[src/rtl/counter_pkg.sv]
// Shared definitions for the packed-BCD counter: digit geometry, the
// packed-BCD word type and the single-digit step helpers used to build
// the carry/borrow chain.
package counter_pkg;

    localparam int unsigned BCD_DIGITS    = 4;
    localparam logic [3:0]  BCD_MAX_DIGIT = 4'd9;
    localparam int unsigned BCD_WIDTH     = 16;

    // Four BCD digits, digit 3 in the top nibble.
    typedef logic [BCD_WIDTH-1:0] bcd_word_t;

    // Result of stepping one BCD digit: new digit plus carry/borrow out.
    typedef struct packed {
        logic [3:0] digit;
        logic       cout;
    } bcd_step_t;

    // Increment one digit when cin is set; a 9 rolls to 0 and carries.
    function automatic bcd_step_t bcd_digit_up(input logic [3:0] digit, input logic cin);
        bcd_step_t res;
        if (!cin) begin
            res.digit = digit;
            res.cout  = 1'b0;
        end else if (digit == BCD_MAX_DIGIT) begin
            res.digit = 4'd0;
            res.cout  = 1'b1;
        end else begin
            res.digit = digit + 4'd1;
            res.cout  = 1'b0;
        end
        return res;
    endfunction

    // Decrement one digit when bin is set; a 0 rolls to 9 and borrows.
    function automatic bcd_step_t bcd_digit_down(input logic [3:0] digit, input logic bin);
        bcd_step_t res;
        if (!bin) begin
            res.digit = digit;
            res.cout  = 1'b0;
        end else if (digit == 4'd0) begin
            res.digit = BCD_MAX_DIGIT;
            res.cout  = 1'b1;
        end else begin
            res.digit = digit - 4'd1;
            res.cout  = 1'b0;
        end
        return res;
    endfunction

endpackage

[src/rtl/bcd_count_source_if.sv]
// Button/enable inputs and BCD count outputs of the counter, bundled so the
// display side and the button side can be wired as one connection.
interface bcd_count_source_if;
    import counter_pkg::*;

    logic      btn_up;
    logic      btn_down;
    logic      btn_clr;
    logic      en;
    bcd_word_t count;
    logic      wrap;

    // Driver of the buttons / consumer of the count.
    modport master (
        output btn_up,
        output btn_down,
        output btn_clr,
        output en,
        input  count,
        input  wrap
    );

    // The counter itself.
    modport slave (
        input  btn_up,
        input  btn_down,
        input  btn_clr,
        input  en,
        output count,
        output wrap
    );

endinterface

[src/rtl/debounce_pulse.sv]
// One raw push-button: two-flop synchronizer, stability filter and
// rising-edge detector. A press produces exactly one single-cycle pulse
// once the synchronized level has held for DEBOUNCE_CYCLES samples.
module debounce_pulse #(
    parameter int unsigned DEBOUNCE_CYCLES = 500000
) (
    input  logic inc,
    input  logic reset,
    input  logic raw,
    output logic pulse
);

    // Filter terminal count; the level is accepted on the sample where the
    // counter already shows DEBOUNCE_CYCLES-1 differing samples.
    localparam logic [19:0] DCNT_LAST = 20'(DEBOUNCE_CYCLES - 32'd1);

    logic        r_s1;
    logic        r_s2;
    logic        r_stable;
    logic        r_stable_q;
    logic [19:0] r_dcnt;

    // Bring the asynchronous button into the clock domain.
    always_ff @(posedge inc or posedge reset) begin
        if (reset) begin
            r_s1 <= 1'b0;
            r_s2 <= 1'b0;
        end else begin
            r_s1 <= raw;
            r_s2 <= r_s1;
        end
    end

    // Accept a new level only after it persists; any return to the
    // accepted level restarts the count.
    always_ff @(posedge inc or posedge reset) begin
        if (reset) begin
            r_stable <= 1'b0;
            r_dcnt   <= 20'd0;
        end else if (r_s2 == r_stable) begin
            r_dcnt   <= 20'd0;
        end else if (r_dcnt == DCNT_LAST) begin
            r_stable <= r_s2;
            r_dcnt   <= 20'd0;
        end else begin
            r_dcnt   <= r_dcnt + 20'd1;
        end
    end

    // Delayed copy of the accepted level for rising-edge detection.
    always_ff @(posedge inc or posedge reset) begin
        if (reset) begin
            r_stable_q <= 1'b0;
        end else begin
            r_stable_q <= r_stable;
        end
    end

    // High for the single cycle after the accepted level rises; releases
    // produce nothing.
    assign pulse = r_stable & ~r_stable_q;

endmodule

[src/rtl/bcd_count_source.sv]
// Four-digit packed-BCD up/down counter fed by three debounced buttons.
// Clear has top priority, simultaneous up+down cancels, and steps are
// gated by en. Count and wrap are registered.
module bcd_count_source
    import counter_pkg::*;
#(
    parameter int unsigned DEBOUNCE_CYCLES = 500000
) (
    input  logic               inc,
    input  logic               reset,
    bcd_count_source_if.slave  bus
);

    logic      w_up_pulse;
    logic      w_down_pulse;
    logic      w_clr_pulse;

    bcd_word_t w_inc_word;
    logic      w_inc_wrap;
    bcd_word_t w_dec_word;
    logic      w_dec_wrap;

    bcd_word_t w_count_next;
    logic      w_wrap_next;

    bcd_word_t r_count;
    logic      r_wrap;

    debounce_pulse #(.DEBOUNCE_CYCLES(DEBOUNCE_CYCLES)) u_db_up (
        .inc   (inc),
        .reset (reset),
        .raw   (bus.btn_up),
        .pulse (w_up_pulse)
    );

    debounce_pulse #(.DEBOUNCE_CYCLES(DEBOUNCE_CYCLES)) u_db_down (
        .inc   (inc),
        .reset (reset),
        .raw   (bus.btn_down),
        .pulse (w_down_pulse)
    );

    debounce_pulse #(.DEBOUNCE_CYCLES(DEBOUNCE_CYCLES)) u_db_clr (
        .inc   (inc),
        .reset (reset),
        .raw   (bus.btn_clr),
        .pulse (w_clr_pulse)
    );

    // Ripple a +1 through the digits; carry out of the top digit is a wrap.
    always_comb begin : p_inc_chain
        logic      l_carry;
        bcd_step_t l_step;
        w_inc_word = 16'h0000;
        l_carry    = 1'b1;
        for (int i = 0; i < int'(BCD_DIGITS); i++) begin
            l_step              = bcd_digit_up(r_count[4*i +: 4], l_carry);
            w_inc_word[4*i +: 4] = l_step.digit;
            l_carry             = l_step.cout;
        end
        w_inc_wrap = l_carry;
    end

    // Ripple a -1 through the digits; borrow out of the top digit is a wrap.
    always_comb begin : p_dec_chain
        logic      l_borrow;
        bcd_step_t l_step;
        w_dec_word = 16'h0000;
        l_borrow   = 1'b1;
        for (int i = 0; i < int'(BCD_DIGITS); i++) begin
            l_step              = bcd_digit_down(r_count[4*i +: 4], l_borrow);
            w_dec_word[4*i +: 4] = l_step.digit;
            l_borrow            = l_step.cout;
        end
        w_dec_wrap = l_borrow;
    end

    // Priority select of the next count: clear, cancel, up, down, hold.
    always_comb begin
        w_count_next = r_count;
        w_wrap_next  = 1'b0;
        if (w_clr_pulse) begin
            w_count_next = 16'h0000;
            w_wrap_next  = 1'b0;
        end else if (w_up_pulse && w_down_pulse) begin
            w_count_next = r_count;
            w_wrap_next  = 1'b0;
        end else if (w_up_pulse && bus.en) begin
            w_count_next = w_inc_word;
            w_wrap_next  = w_inc_wrap;
        end else if (w_down_pulse && bus.en) begin
            w_count_next = w_dec_word;
            w_wrap_next  = w_dec_wrap;
        end else begin
            w_count_next = r_count;
            w_wrap_next  = 1'b0;
        end
    end

    // Output registers; wrap is rewritten every cycle so it is a one-cycle pulse.
    always_ff @(posedge inc or posedge reset) begin
        if (reset) begin
            r_count <= 16'h0000;
            r_wrap  <= 1'b0;
        end else begin
            r_count <= w_count_next;
            r_wrap  <= w_wrap_next;
        end
    end

    assign bus.count = r_count;
    assign bus.wrap  = r_wrap;

endmodule

[src/flat_wrapper.sv]
// flat-port wrapper written by rule: the top's interface ports become plain ports
module bcd_count_source_flat import counter_pkg::*;
#(
    parameter int unsigned DEBOUNCE_CYCLES = 500000
)
  (inc, reset, bus_btn_up, bus_btn_down, bus_btn_clr, bus_en, bus_count, bus_wrap);
  bcd_count_source_if bus_i ();
  input  logic inc;
  input  logic reset;
  input wire logic [$bits(bus_i.btn_up)-1:0] bus_btn_up;
  input wire logic [$bits(bus_i.btn_down)-1:0] bus_btn_down;
  input wire logic [$bits(bus_i.btn_clr)-1:0] bus_btn_clr;
  input wire logic [$bits(bus_i.en)-1:0] bus_en;
  output wire logic [$bits(bus_i.count)-1:0] bus_count;
  output wire logic [$bits(bus_i.wrap)-1:0] bus_wrap;
  assign bus_i.btn_up = bus_btn_up;
  assign bus_i.btn_down = bus_btn_down;
  assign bus_i.btn_clr = bus_btn_clr;
  assign bus_i.en = bus_en;
  assign bus_count = bus_i.count;
  assign bus_wrap = bus_i.wrap;
  bcd_count_source #(.DEBOUNCE_CYCLES(DEBOUNCE_CYCLES)) u_core (.inc(inc), .reset(reset), .bus(bus_i));
endmodule
[config.mk]
export PLATFORM = asap7
export DESIGN_NAME = bcd_count_source_flat
export DESIGN_NICKNAME = d
export VERILOG_FILES = /design/src/rtl/counter_pkg.sv /design/src/rtl/bcd_count_source_if.sv /design/src/rtl/debounce_pulse.sv /design/src/rtl/bcd_count_source.sv /design/src/flat_wrapper.sv
export SDC_FILE = /design/constraint.sdc
export NUM_CORES = 1
export LEC_CHECK = 0
export BUFFER_PORTS_ARGS = -buffer_cell BUFx4_ASAP7_75t_R
export CAP_MARGIN = 20
export CELL_PAD_IN_SITES_DETAIL_PLACEMENT = 1
export CELL_PAD_IN_SITES_GLOBAL_PLACEMENT = 2
export CORE_MARGIN = 1
export CORE_UTILIZATION = 45
export CORNER = BC
export DETAILED_ROUTE_END_ITERATION = 16
export GPL_ROUTABILITY_DRIVEN = 1
export PLACE_DENSITY_LB_ADDON = 0.3
export SYNTH_ARGS = -nofsm -noshare
export SYNTH_HDL_FRONTEND = slang
export SYNTH_HIERARCHICAL = 1
export SYNTH_MINIMUM_KEEP_SIZE = 0
export SYNTH_SLANG_ARGS = --single-unit
export TNS_END_PERCENT = 100
[constraint.sdc]
# times in ps, capacitances in fF
create_clock -name inc -period 540 [get_ports inc]
set_clock_uncertainty 20 [all_clocks]
set_input_delay 108 -clock inc [delete_from_list [all_inputs] [get_ports inc]]
set_output_delay 108 -clock inc [all_outputs]
set_load 5 [all_outputs]
[asap7_excerpts/config.mk]
# Excerpt of asap7/config.mk
# The design's config.mk overrides what is set with ?=.
export DONT_USE_CELLS          = *x1p*_ASAP7* *xp*_ASAP7*
export DONT_USE_CELLS          += SDF* ICG*
export IO_PLACER_H             ?= M4
export IO_PLACER_V             ?= M5
export MIN_ROUTING_LAYER       ?= M2
export MIN_CLK_ROUTING_LAYER   ?= M4
export MAX_ROUTING_LAYER       ?= M7
[asap7_excerpts/tech.lef]
# Excerpt of asap7/lef/asap7_tech_1x_201209.lef
LAYER M2
  TYPE ROUTING ;
  DIRECTION HORIZONTAL ;
  WIDTH 0.018 ;
  PITCH 0.045 0.036 ;
END M2
LAYER M3
  TYPE ROUTING ;
  DIRECTION VERTICAL ;
  PITCH 0.036 ;
  WIDTH 0.018 ;
END M3
LAYER M4
  TYPE ROUTING ;
  DIRECTION HORIZONTAL ;
  PITCH 0.048 ;
  WIDTH 0.024 ;
END M4
LAYER M5
  TYPE ROUTING ;
  DIRECTION VERTICAL ;
  PITCH 0.048 ;
  WIDTH 0.024 ;
END M5
LAYER M6
  TYPE ROUTING ;
  DIRECTION HORIZONTAL ;
  PITCH 0.064 ;
  WIDTH 0.032 ;
END M6
LAYER M7
  TYPE ROUTING ;
  DIRECTION VERTICAL ;
  PITCH 0.064 ;
  WIDTH 0.032 ;
  TYPE ROUTING ;
  DIRECTION VERTICAL ;
END M7
# Excerpt of asap7/lef/asap7sc7p5t_28_R_1x_220121a.lef
SITE asap7sc7p5t
  CLASS CORE ;
  SIZE 0.054 BY 0.270 ;
END asap7sc7p5t
[asap7_excerpts/setRC.tcl]
# Excerpt of asap7/setRC.tcl
# Resistance in kohm and capacitance in fF, per um of wire. Final timing uses extracted values instead.
set_layer_rc -layer M2 -resistance 4.62311E-02 -capacitance 1.84542E-01
set_layer_rc -layer M3 -resistance 3.63251E-02 -capacitance 1.53955E-01
set_layer_rc -layer M4 -resistance 2.03083E-02 -capacitance 1.89434E-01
set_layer_rc -layer M5 -resistance 1.93005E-02 -capacitance 1.71593E-01
set_layer_rc -layer M6 -resistance 1.18619E-02 -capacitance 1.76146E-01
set_layer_rc -layer M7 -resistance 1.25311E-02 -capacitance 1.47030E-01
set_wire_rc -signal -resistance 3.23151E-02 -capacitance 1.73323E-01
set_wire_rc -clock -resistance 5.13971E-02 -capacitance 1.44549E-01
[asap7_excerpts/cells.lib]
/* Parts of the Liberty data used for synthesis and timing (excerpt, values as in the source). It
   holds, for a selection of cell families, the type with the most instances after synthesis of the
   first run. It also covers part of the worst setup path after layout of the first run. Some of
   that path's arcs have their delay table, with only the index points near the path's slews and
   loads. The other tables are samples, cut to their first index points. All files have the units
   and conditions of the first. Other cells, attributes and tables are omitted. */
/* asap7/lib/NLDM/asap7sc7p5t_INVBUF_RVT_FF_nldm_220122.lib.gz */
library (asap7sc7p5t_INVBUF_RVT_FF_nldm_211120) {
  delay_model : table_lookup;
  capacitive_load_unit (1,ff);
  leakage_power_unit : "1pW";
  time_unit : "1ps";
  voltage_unit : "1V";
  nom_temperature : 0;
  nom_voltage : 0.77;
  operating_conditions (PVT_0P77V_0C) {
    process : 1;
    temperature : 0;
    voltage : 0.77;
  }
  lu_table_template (delay_template_7x7_x1) {
    variable_1 : input_net_transition;
    variable_2 : total_output_net_capacitance;
  }
  cell (BUFx4_ASAP7_75t_R) {
    area : 0.10206;
    pin (Y) {
      direction : output;
      function : "A";
      timing () {
        related_pin : "A";
        timing_sense : positive_unate;
        timing_type : combinational;
        cell_rise (delay_template_7x7_x1) {
          index_1 ("20, 40, 80");
          index_2 ("2.88, 5.76, 11.52");
          values ( \
            "22.6094, 25.2545, 29.7397", \
            "27.7883, 30.476, 35.002", \
            "34.7753, 37.6131, 42.2646" \
          );
        }
      }
    }
    pin (A) {
      direction : input;
      capacitance : 0.581966;
    }
  }
  cell (INVx1_ASAP7_75t_R) {
    area : 0.04374;
    leakage_power () {
      value : 32.6162;
    }
    pin (Y) {
      direction : output;
      function : "!A";
      timing () {
        related_pin : "A";
        timing_sense : negative_unate;
        timing_type : combinational;
        cell_rise (delay_template_7x7_x1) {
          index_1 ("20, 40, 80");
          index_2 ("0.72, 1.44, 2.88, 5.76");
          values ( \
            "8.68634, 11.5546, 16.0743, 23.6779", \
            "11.5826, 15.3862, 21.4407, 30.6086", \
            "15.5679, 20.7902, 28.861, 41.2033" \
          );
        }
      }
    }
    pin (A) {
      direction : input;
      capacitance : 0.683716;
    }
  }
}
/* asap7/lib/NLDM/asap7sc7p5t_OA_RVT_FF_nldm_211120.lib.gz */
library (asap7sc7p5t_OA_RVT_FF_nldm_211120) {
  power_lut_template (power_template_7x7_x1) {
    variable_1 : input_transition_time;
    variable_2 : total_output_net_capacitance;
  }
  cell (OAI21x1_ASAP7_75t_R) {
    area : 0.11664;
    leakage_power () {
      value : 91.5746;
    }
    pin (Y) {
      direction : output;
      function : "(!A1 * !A2) + (!B)";
      internal_power () {
        related_pin : "B";
        when : "(!A1 * A2)";
        rise_power (power_template_7x7_x1) {
          index_1 ("5, 10");
          index_2 ("0.72, 1.44");
          values ( \
            "0.448331, 0.457", \
            "0.437945, 0.443176" \
          );
        }
      }
    }
    pin (A1) {
      direction : input;
      capacitance : 1.23921;
    }
    pin (A2) {
      direction : input;
      capacitance : 1.07892;
    }
    pin (B) {
      direction : input;
      capacitance : 1.37889;
    }
  }
}
/* asap7/lib/NLDM/asap7sc7p5t_SIMPLE_RVT_FF_nldm_211120.lib.gz */
library (asap7sc7p5t_SIMPLE_RVT_FF_nldm_250407) {
  cell (AND3x1_ASAP7_75t_R) {
    area : 0.08748;
    cell_leakage_power : 64.4823;
    leakage_power () {
      value : 64.4823;
    }
    pin (Y) {
      direction : output;
      function : "(A * B * C)";
    }
    pin (A) {
      direction : input;
      capacitance : 0.653322;
    }
    pin (B) {
      direction : input;
      capacitance : 0.612447;
    }
    pin (C) {
      direction : input;
      capacitance : 0.645417;
    }
  }
  cell (NAND2x1_ASAP7_75t_R) {
    area : 0.08748;
    cell_leakage_power : 73.0228;
    leakage_power () {
      value : 73.0228;
    }
    pin (Y) {
      direction : output;
      function : "(!A) + (!B)";
    }
    pin (A) {
      direction : input;
      capacitance : 1.07898;
    }
    pin (B) {
      direction : input;
      capacitance : 1.08055;
    }
  }
}
/* asap7/lib/NLDM/asap7sc7p5t_SEQ_RVT_FF_nldm_220123.lib */
library (asap7sc7p5t_SEQ_RVT_FF_nldm_220123) {
  lu_table_template (delay_template_7x7) {
    variable_1 : input_net_transition;
    variable_2 : total_output_net_capacitance;
  }
  power_lut_template (passive_power_template_7x1) {
    variable_1 : input_transition_time;
  }
  cell (DFFASRHQNx1_ASAP7_75t_R) {
    area : 0.37908;
    leakage_power () {
      value : 190.671;
    }
    pin (QN) {
      direction : output;
      function : "IQN";
      timing () {
        related_pin : "CLK";
        timing_sense : non_unate;
        timing_type : rising_edge;
        cell_fall (delay_template_7x7) {
          index_1 ("20, 40");
          index_2 ("5.76, 11.52");
          values ( \
            "60.73, 76.2625", \
            "64.8754, 80.4174" \
          );
        }
      }
    }
    pin (CLK) {
      direction : input;
      capacitance : 0.503152;
      internal_power () {
        when : "(!D * !RESETN * !SETN * !QN)";
        rise_power (passive_power_template_7x1) {
          index_1 ("5, 10, 20");
          values ( \
            "0.3345, 0.32966, 0.324972" \
          );
        }
      }
    }
    pin (D) {
      direction : input;
      capacitance : 0.623429;
    }
    pin (RESETN) {
      direction : input;
      capacitance : 0.802909;
    }
    pin (SETN) {
      direction : input;
      capacitance : 1.16446;
    }
    ff (IQN,IQNN) {
      clear : "!SETN";
      clocked_on : "CLK";
      next_state : "!D";
      preset : "!RESETN";
    }
  }
}
# ---- Yosys cells after proc, flatten, opt, wreduce, memory -nomap -nowiden
# Cells that the tools add are included.
dict set report totals {
  reg_bits 89
  wordCells 100
  memories 0
  ramBits 0
  latch_bits 0
  out_inout_bits 17
  mem_bits_ro 0
}
dict set report classes {
  eq_ne 14
  div 0
  n_bitwise 9
  n_reduce_logical 18
  shifts 0
  order_cmp 0
  mul 0
  muxes 28
  addsub 11
}
# cell n
set op_table {}
lappend op_table {{$mux W20} 6}
lappend op_table {{$mux W5} 14}
lappend op_table {{$mux W16} 4}
lappend op_table {{$add A20 B1 Y20 const B} 3}
lappend op_table {{$eq A20 B19 Y1 const B} 3}
lappend op_table {{$add A4 B1 Y4 const B} 4}
lappend op_table {{$eq A4 B4 Y1 const B} 4}
lappend op_table {{$logic_not A4 Y1} 4}
lappend op_table {{$sub A4 B1 Y4 const B} 4}
lappend op_table {{$reduce_and A4 Y1} 3}
lappend op_table {{$reduce_bool A3 Y1} 4}
lappend op_table {{$ne A3 B2 Y1 const B} 3}
lappend op_table {{$reduce_and A2 Y1} 4}
lappend op_table {{$not A1 Y1} 6}
lappend op_table {{$mux W1} 4}
lappend op_table {{$and A1 B1 Y1} 3}
lappend op_table {{$eq A1 B1 Y1} 3}
lappend op_table {{$logic_and A1 B1 Y1} 3}
lappend op_table {{$ne A2 B2 Y1 const B} 1}

# ---- Logic depth before layout (Yosys ltp)
# Gate-level depths: netlist of the first run.
dict set report depth {
  word_depth 9
  depth_mapped 9
  ltp_nobuf 8
}

# ---- Cells and area by module
# Netlist of the first run, hierarchy kept.
# module n_inst seq_area_each_um2 area_each_um2 cells_each
set by_module_without_submodules {}
lappend by_module_without_submodules {debounce_pulse 3 9.098 17.234 108}
lappend by_module_without_submodules {bcd_count_source 1 6.444 23.824 194}

# ---- Worst setup path before layout of the first run
# OpenSTA, ideal clock, no wires.
dict set report synth_timing {
  path_type {input to register}
  start {input bus_en}
  end {register u_core.r_count[13] (netlist: u_core/bus.count[13])}
  slack_ps 266.4
  arrival_ps 239.0
  path_stages 7
  path_cell_list {AND4x1 -> AND3x4 -> BUFx6f -> AND5x1 -> AO21x1 -> OA21x2 -> AO21x2}
}
dict set report synth_via {
  elab_chain_len 4
  elab_cells_between_ends 9
  cone_classes {eq/ne (1); mux (3); reduce/logical (5)}
}
# item line_no
set synth_lines {}
lappend synth_lines {{start: declaration} flat_wrapper.sv:13} ;# input wire logic [$bits(bus_i.en)-1:0] bus_en;
lappend synth_lines {{$logic_and A1 B1 Y1} bcd_count_source.sv:88} ;# end else if (w_up_pulse && bus.en) begin
lappend synth_lines {{$mux W16} bcd_count_source.sv:88}
lappend synth_lines {{$mux W16} bcd_count_source.sv:85} ;# end else if (w_up_pulse && w_down_pulse) begin
lappend synth_lines {{$mux W16} bcd_count_source.sv:82} ;# if (w_clr_pulse) begin
lappend synth_lines {{end signal: assignment} bcd_count_source.sv:106} ;# r_count <= w_count_next;
lappend synth_lines {{end: declaration} bcd_count_source.sv:26} ;# bcd_word_t r_count;
# Several ways; a longest one is shown, not always the timed one. The select of a mux whose other input is x is not followed.
# A chain may end at the register's enable or synchronous reset.

# ---- Worst setup path after layout of the first run
dict set report layout_timing {
  start {register u_core.r_count[0] (netlist: u_core/bus.count[0])}
  end {output bus_count[0]}
}
# item line_no
set layout_rtl {}
lappend layout_rtl {{end: declaration} flat_wrapper.sv:14} ;# output wire logic [$bits(bus_i.count)-1:0] bus_count;
# No word-level cell between the ends.

# ---- Cells and area after synthesis of the first run, for the excerpt's cell types
# cell n total_area_um2
set synth_cell_usage {}
lappend synth_cell_usage {DFFASRHQNx1 89 33.738}
lappend synth_cell_usage {INVx1 47 2.056}
lappend synth_cell_usage {AND3x1 41 3.587}
lappend synth_cell_usage {OAI21x1 32 3.732}
lappend synth_cell_usage {NAND2x1 32 2.799}
lappend synth_cell_usage {{other types (36)} 277 29.612}
lappend synth_cell_usage {{all cells} 518 75.524}

# ---- Worst setup path after layout of the first run, arc by arc
# Loads are pin plus wire capacitance. Wire resistance can move a delay away from a plain table lookup.
dict set report layout_path_start {
  path_type {register to output}
  launch_clk_at_ps 48.6
}
# cell pins edge_in_out wire_delay_in_ps input_transition_ps fanout load_fF arc_delay_ps out_arrival_ps
set layout_arcs {}
lappend layout_arcs {DFFASRHQNx1 {CLK -> QN} {rise -> fall} 0.0 20.9 12 10.58 73.0 121.6}
lappend layout_arcs {INVx1 {A -> Y} {fall -> rise} 2.1 67.7 2 2.19 22.9 146.6}
lappend layout_arcs {BUFx4 {A -> Y} {rise -> rise} 0.2 28.8 1 5.28 26.8 173.7}
dict set report layout_path_end {
  arrival_ps 174.3
  required_time_ps 412.0
  slack_ps 237.7
}

==> results.md, run 1 <==
- Status: completed
- Top achievable clock speed: 3308 MHz
- Netlist cell types: 41
- Setup slack, reg-to-reg: 278 ps
- Cell breakdown of the critical path: INVx1, BUFx4
- # rows: 47
- Area contributors post-synth: DFFASRHQNx1 (45%), OAI21x1 (4.9%), AND3x1 (4.7%), OR4x1 (3.9%), NAND2x1 (3.7%)
- Hold WC Path Type: reg -> reg
- Via density: between 7 and 8
- Peak supply drop: 0.001631 V
- Sequential power share: 43.6%
- Syn-to-layout area delta: 11.33%
- Total clock sinks: between 80 and 90
- WP data arrival: approximately 170 ps
- Placed cells: 696
- Clock Tree Buf Depth: 2
- Hold path startpoint: u_core/u_db_up/r_s1
- Worst Setup SP: u_core/bus.count[0]
- Setup tns final: 0 ps
- Post-Synthesis Mean Instance Area: ~0.15 sq um
- Vias in the first global route: roughly 5000
- Ys async rst share: 100.0%
- Port Buffer Count: 22
- Synth warn: 36
- Placer Congestion: ~0.56
- CTS Root Cell: BUFx4
- Antenna-violating nets left: 0
- # DRC: 0
- Flops & latches, synth: between 80 and 90
- Setup violators final: 0
- Fin crit share: a little under three fifths
- Core area: 163.8 sq um
- Clock transition at path regs: ~21 ps
- Final wirelength: 1426 microns
- Period minus WS final: between 300 and 400 ps
- Fin Hold WS: 11.67 ps
- Share of cells above drive strength 1: a little over a quarter
- Top Ports: 23
- # diodes: 0
- Hold Vio Cnt, Final: 0
- RSZ-0062 raised after global routing: false
- Sequential-to-total area share from yosys stat: about 45%
- Power per cell area: 4150 mW/mm^2
- Pre-Repair DR Iteration Count: 3
- Sw Share: between 30% and 40%
- Clock buffer count from CTS: 9
- Hold_buf cts: 0
- Slew @ Worst Pin: ~150 ps
- H-tree lvl count: 3
- Reg2reg start: u_core/u_db_up/r_stable
- Die ar.: between 200 and 250 sq um
- Sw Pwr: 0.1111 mW
- Setup WS post-layout: roughly 240 ps
- DP HPWL: roughly 1000 microns
- Bufs and invs on worst path: 2
- Fin nets: between 600 and 700
- CP max FO: 12
- First-pass GRT wire length: roughly 2400 microns
- Critical path endpoint category: primary output
- Largest net degree at the start of global routing: 25
- Ys flop type: DFFASRHQNx1
- Leak: about 42 nW
- Startpoint types: flip-flop
- Top Family by Delay on Critical Path: flip-flops
- Pre-CTS setup slack: 236.2 ps
- Path type of the worst setup path: reg -> out
- CP max stage cell: DFFASRHQNx1
- Chip Height: 14.95 microns
- Die width: roughly 15 microns
- Post-Synthesis Cells: between 500 and 600
- Total gr overflow: 0
- Mapped cell area: about 76 sq um
- GRT Total Usage: 7.912%
- Util after Layout: between 50% and 60%
- CTS tree: done
- Fin cells: a little over 700
- Cell Int Power: between 0.2 and 0.25 mW
- Max Cap Viol: 0
- Clock latency on the worst-skew pair: just under 50 ps
- Post CTS Setup Buffer Count: 0
- Post-CTS Resized: 0
- Post-synth top area share: about 45%
- Starting Density: between 40% and 50%
- Drt wl/cell: roughly 2 microns
- Logic pwr share: about 6.5%
- Clock power frac: between 40% and 50%
- Slew Limit Fails: 0
- Max incr delay on CP: about 73 ps
- DR iter-0 viols: around 200
- CP required: a little over 400 ps
- DR vias: about 5200
- Slew HR: 52.93%
- Cell taking the most area after synthesis: DFFASRHQNx1
[cell type report]
class                           count  area (sq um)
Fill cell                        1093         79.69
Multi-Input combinational cell    351         37.18
Sequential cell                    89         33.74
Tie cell                           89         3.893
Tap cell                           94         2.741
Inverter                           51         2.304
Timing Repair Buffer               22         2.245
Clock buffer                       12         1.618
Clock inverter                      4        0.3645
[synth_stat cells, drive strengths merged (3+ instances only)]
| library cell | count |
|---|---|
| AND2 | 30 |
| AND3 | 45 |
| AND4 | 11 |
| AND5 | 6 |
| AO21 | 16 |
| AO221 | 4 |
| AO32 | 9 |
| AOI21 | 5 |
| BUF | 23 |
| DFFASRHQN | 89 |
| INV | 51 |
| NAND2 | 33 |
| NOR2 | 8 |
| NOR3 | 6 |
| OA21 | 13 |
| OA211 | 21 |
| OA31 | 3 |
| OAI21 | 32 |
| OR2 | 18 |
| OR3 | 28 |
| OR4 | 32 |
| OR5 | 8 |
| TIEHI | 4 |
| XNOR2 | 7 |
| XOR2 | 11 |
[cell usage in the layout, fill, tap and decap left out, types with 3 or more instances in the layout]
cell         synthesis  layout
DFFASRHQNx1         89      89
TIEHIx1              4      89
INVx1               47      47
AND3x1              41      41
NAND2x1             32      32
OAI21x1             32      32
BUFx4                0      31
AND2x2              30      30
OR4x1               29      29
OR3x1               25      25
OA211x2             21      21
OR2x2               18      18
OA21x2              13      13
XOR2x2              11      11
AO21x1              11      11
AND4x1              10      10
AO32x1               8       8
NOR2x1               8       8
OR5x1                8       8
XNOR2x2              7       7
AND5x1               6       6
NOR3x1               6       6
AO21x2               5       5
AOI21x1              5       5
AO221x1              4       4
INVx4                0       3
BUFx12               0       3
INVx2                3       3
OR3x2                3       3
OR4x2                3       3
OA31x2               3       3
[metrics by stage]
stage	cell area, sq um	power (mW)
floorplan	79.24	0.1760
global placement	82.10	0.1795
detailed placement	82.10	0.1799
CTS	84.08	0.3515
global route	84.08	0.3610
finish	84.08	0.3490
[per-layer routing]
layer	routed length [microns]	track usage (%)	share of wire, %	vias up
M1	-	-	-	1950
M2	571	17.78	40	3047
M3	771	17.03	54	184
M4	62	2.079	4.3	26
M5	20	1.509	1.4	0
M6	0	0	0	0
M7	0	0	0	-
[state kept, by name, summed over array words and instances (netlist names), 16 cells and up]
register                 flops
u_core/u_db_up/r_dcnt       20
u_core/u_db_down/r_dcnt     20
u_core/u_db_clr/r_dcnt      20
u_core/bus.count            16
[worst paths after layout]
path / endpoint / cells after the start
worst max register to register: u_core/bus.count[15] / 8
worst min register to register: u_core/u_db_up/r_s2 / 1
min in group asynchronous: u_core/bus.count[0] / 2
worst max-delay path: bus_count[0] / 2
worst min-delay path: u_core/u_db_up/r_s2 / 1
max in group asynchronous: u_core/u_db_down/r_dcnt[1] / 2
[logic make-up (layout without fill, tap and decap cells)]
kind of cell    Yosys count  in the layout  share of synthesized area, %
simple gates            225            225                         28.57
buf+inv                  74             89                         5.869
compound gates          108            108                         16.83
other cells               4             89                        0.2317
xor+xnor                 18             18                         3.822
flops                    89             89                         44.67
[power by group through the flow]
stage	Sequential, mW	Clock [mW]	Combinational [mW]
2_1_floorplan	0.157	0	0.0193
3_3_place_gp	0.157	0	0.0225
3_5_place_dp	0.157	0	0.0227
4_1_cts	0.152	0.176	0.0227
5_1_grt	0.152	0.184	0.0246
6_report	0.152	0.174	0.0228
Note: power is estimated with default switching activity, not from simulation.
==> inputs of run 2 (changes only) <==
--- a/config.mk
+++ b/config.mk
@@ -10,7 +10,7 @@
 export CELL_PAD_IN_SITES_DETAIL_PLACEMENT = 1
 export CELL_PAD_IN_SITES_GLOBAL_PLACEMENT = 2
 export CORE_MARGIN = 1
-export CORE_UTILIZATION = 45
+export CORE_UTILIZATION = 39
 export CORNER = BC
 export DETAILED_ROUTE_END_ITERATION = 16
 export GPL_ROUTABILITY_DRIVEN = 1
==> constraint.sdc (replaced) <==
# times in ps, capacitances in fF
create_clock -name inc -period 250 [get_ports inc]
set_clock_uncertainty 20 [all_clocks]
set_input_delay 50 -clock inc [delete_from_list [all_inputs] [get_ports inc]]
set_output_delay 50 -clock inc [all_outputs]
set_load 5 [all_outputs]
==> run 2 against run 1 <==
- die area grew 13%
- sequential power grew 120%
- setup slack worse by 230 ps
- count of clock-buffer cells in the layout down 1
- sequential share of layout area is 1.2 points lower
- largest power group is now registers
==> results.md, run 2 (synthesis results as in run 1) <==
- FF-to-FF path depth: 9 (+1)
- Max Cap Viol: 0 (unchanged)
- CP required: 266 ps (-146 ps)
- Logic pwr share: 7.3% (+0.8 points)
- Max incr delay on CP: 44 ps (-29 ps)
- Largest net degree at the start of global routing: 25 (unchanged)
- Sw Share: 33.57% (+1.7 points)
- Reg-to-reg endpoint: u_core/bus.count[6]
- First-pass GRT wire length: 2420 microns (+2.1%)
- Setup WS post-layout: 6.507 ps (-231.2 ps)
- Worst Setup SP: u_core/u_db_up/r_stable
- # rows: 51 (+8.5%)
- Pre-CTS setup slack: 2.126 ps (-234.1 ps)
- Total gr overflow: 0 (unchanged)
- Share of cells above drive strength 1: 30.20% (+3.7 points)
- DR vias: 5343 (+2.6%)
- Leak: 44.93 nW (+8.0%)
- Reg2reg start: u_core/u_db_up/r_stable
- Setup slack, reg-to-reg: 7 ps (-271 ps)
- Chip Height: 15.92 microns (+6.4%)
- Hold Path End: u_core/u_db_up/r_s1
- Peak supply drop: 0.002328 V (+43%)
- Syn-to-layout area delta: 14.87%
- Slew @ Worst Pin: 153.3 ps (+2.689 ps)
- Clock power frac: 45.8% (-4.0 points)
- Post-route cell area: 86.75 sq um (+3.2%)
- Top achievable clock speed: 4107 MHz
- GRT Total Usage: 7.325% (-0.59 points)
- Cell Int Power: 0.4658 mW (+96%)
- Antenna-violating nets left: 0 (unchanged)
- Clock buffer count from CTS: 9 (unchanged)
- Fin crit share: a little over nine tenths
- Port Buffer Count: 22 (unchanged)
- Hold Vio Cnt, Final: 0 (unchanged)
- CP max FO: 7 (-5)
- Vias in the first global route: 5063 (+1.5%)
- Starting Density: 39.52% (-6.6 points)
- Clock transition at path regs: 21 ps (about the same)
- DR iter-0 viols: 161 (-19%)
- CP max stage cell: DFFASRHQNx1
- Clock latency on the worst-skew pair: 49 ps (about the same)
- Hold Crit Depth: 3 (+2)
- Power per cell area: 8084 mW/mm^2 (+95%)
- CTS Root Cell: BUFx4
- Biggest regs: u_core/u_db_clr/r_dcnt: 20 flops, u_core/u_db_down/r_dcnt: 20 flops, u_core/u_db_up/r_dcnt: 20 flops
- Startpoint types: flip-flop
- Period minus WS final: between 200 and 250 ps
- Cell breakdown of the critical path: INVx1, AND2x4, AND4x1, AND3x4, BUFx6f, AND3x1, AO21x1, AO221x1, OA211x2
- Placed Area: 84.26 sq um (+2.6%)
- Drt wl/cell: 1.967 microns (-1.8%)
- Critical path endpoint category: flip-flop
- Sequential power share: 46.9% (+3.3 points)
- # diodes: 0 (unchanged)
- Clock Tree Buf Depth: 2 (unchanged)
- Fin Hold WS: 6.405 ps (-5.264 ps)
- Slew HR: 52.09% (-0.84 points)
- Most frequent cells in the layout: DFFASRHQNx1 (89), TIEHIx1 (89), INVx1 (47)
- Path type of the worst setup path: reg -> reg
- Hold path startpoint: bus_btn_up
- Final wirelength: 1477 microns (+3.6%)
- # DRC: 0 (unchanged)
- Die width: 15.92 microns (+6.4%)
- Status: completed
- Core area: 191.1 sq um (+17%)
- Via density: 7.115 (-2.7%)
- Placer Congestion: 0.5992 (+7.8%)
- Util after Layout: 45.40% (-5.9 points)
- Total clock sinks: 89 (unchanged)
- CTS tree: done
- WP data arrival: 259 ps (+85 ps)
- DP HPWL: 1048 microns (+3.0%)
- Top Ports: 23 (unchanged)
- H-tree lvl count: 3 (unchanged)
- Sw Pwr: 0.2355 mW (+110%)
- Pre-Repair DR Iteration Count: 4 (+1)
- Setup violators final: 0 (unchanged)
- Slew Limit Fails: 0 (unchanged)
- Die ar.: 253.3 sq um (+13%)
- Fin nets: 651 (+5.2%)
- Hold WC Path Type: in -> reg
==> run 2: repair_timing <==
action                                 CTS  global route
setup buffers                            0             3
resized for setup                        1             1
cloned                                   0             1
pin swaps                                0             4
setup endpoints to repair                1             3
endpoints found under the hold margin    3             0
hold buffers                             6             0
==> run 2: layout make-up <==
| cell class | count | area, sq um |
|---|---|---|
| Tie cell | 89 | 3.893 |
| Inverter | 51 | 2.304 |
| Multi-Input combinational cell | 352 | 37.35 |
| Fill cell | 1191 | 104.3 |
| Tap cell | 102 | 2.974 |
| Clock buffer | 11 | 1.225 |
| Clock inverter | 4 | 0.3353 |
| Timing Repair Buffer | 53 | 4.928 |
| Sequential cell | 89 | 33.74 |
==> run 2: how the worst max path moves through the flow <==
| stage | slack [ps] | end | cells after the start |
|---|---|---|---|
| after floorplan | 5 | u_core/bus.count[13] | 9 |
| after global placement | 7 | u_core/bus.count[15] | 8 |
| after detailed placement | 2 | u_core/bus.count[15] | 8 |
| after CTS | 2 | u_core/bus.count[15] | 8 |
| after global routing | -0.7 | u_core/bus.count[6] | 9 |
| final | 7 | u_core/bus.count[6] | 9 |
==> run 2: power by group through the flow <==
stage / registers, mW / logic (mW) / clock network, mW
2_1_floorplan: 0.338 / 0.0417 / 0
3_3_place_gp: 0.339 / 0.0488 / 0
3_5_place_dp: 0.339 / 0.0493 / 0
4_1_cts: 0.329 / 0.0515 / 0.326
5_1_grt: 0.329 / 0.0555 / 0.340
6_report: 0.329 / 0.0515 / 0.321
==> run 2: worst max-delay path: cells and delay by family, from the launching register on <==
kind / cells / cell delay [ps]
AO/OA/AOI/OAI: 3 / 49
AND/OR/NAND/NOR: 4 / 87
buffers and inverters: 2 / 28
flip-flops: 1 / 44
==> run 2: metal layers <==
layer  routed length [microns]  vias up  part of all wire [%]  track usage (%)
M7                           0        -                     0                0
M6                           0        0                     0                0
M3                         779      180                    53            15.41
M2                         592     3112                    40            16.79
M1                           -     2015                     -                -
M5                          39        0                   2.6            2.130
M4                          65       36                   4.4            1.341
==> run 2: metrics by stage <==
stage	std cells	total power, mW	TNS, ps
floorplan	603	0.3801	0
detailed placement	726	0.3888	0
CTS	747	0.7065	0
global route	751	0.7253	-0.7360
global placement	726	0.3880	0
finish	751	0.7013	0
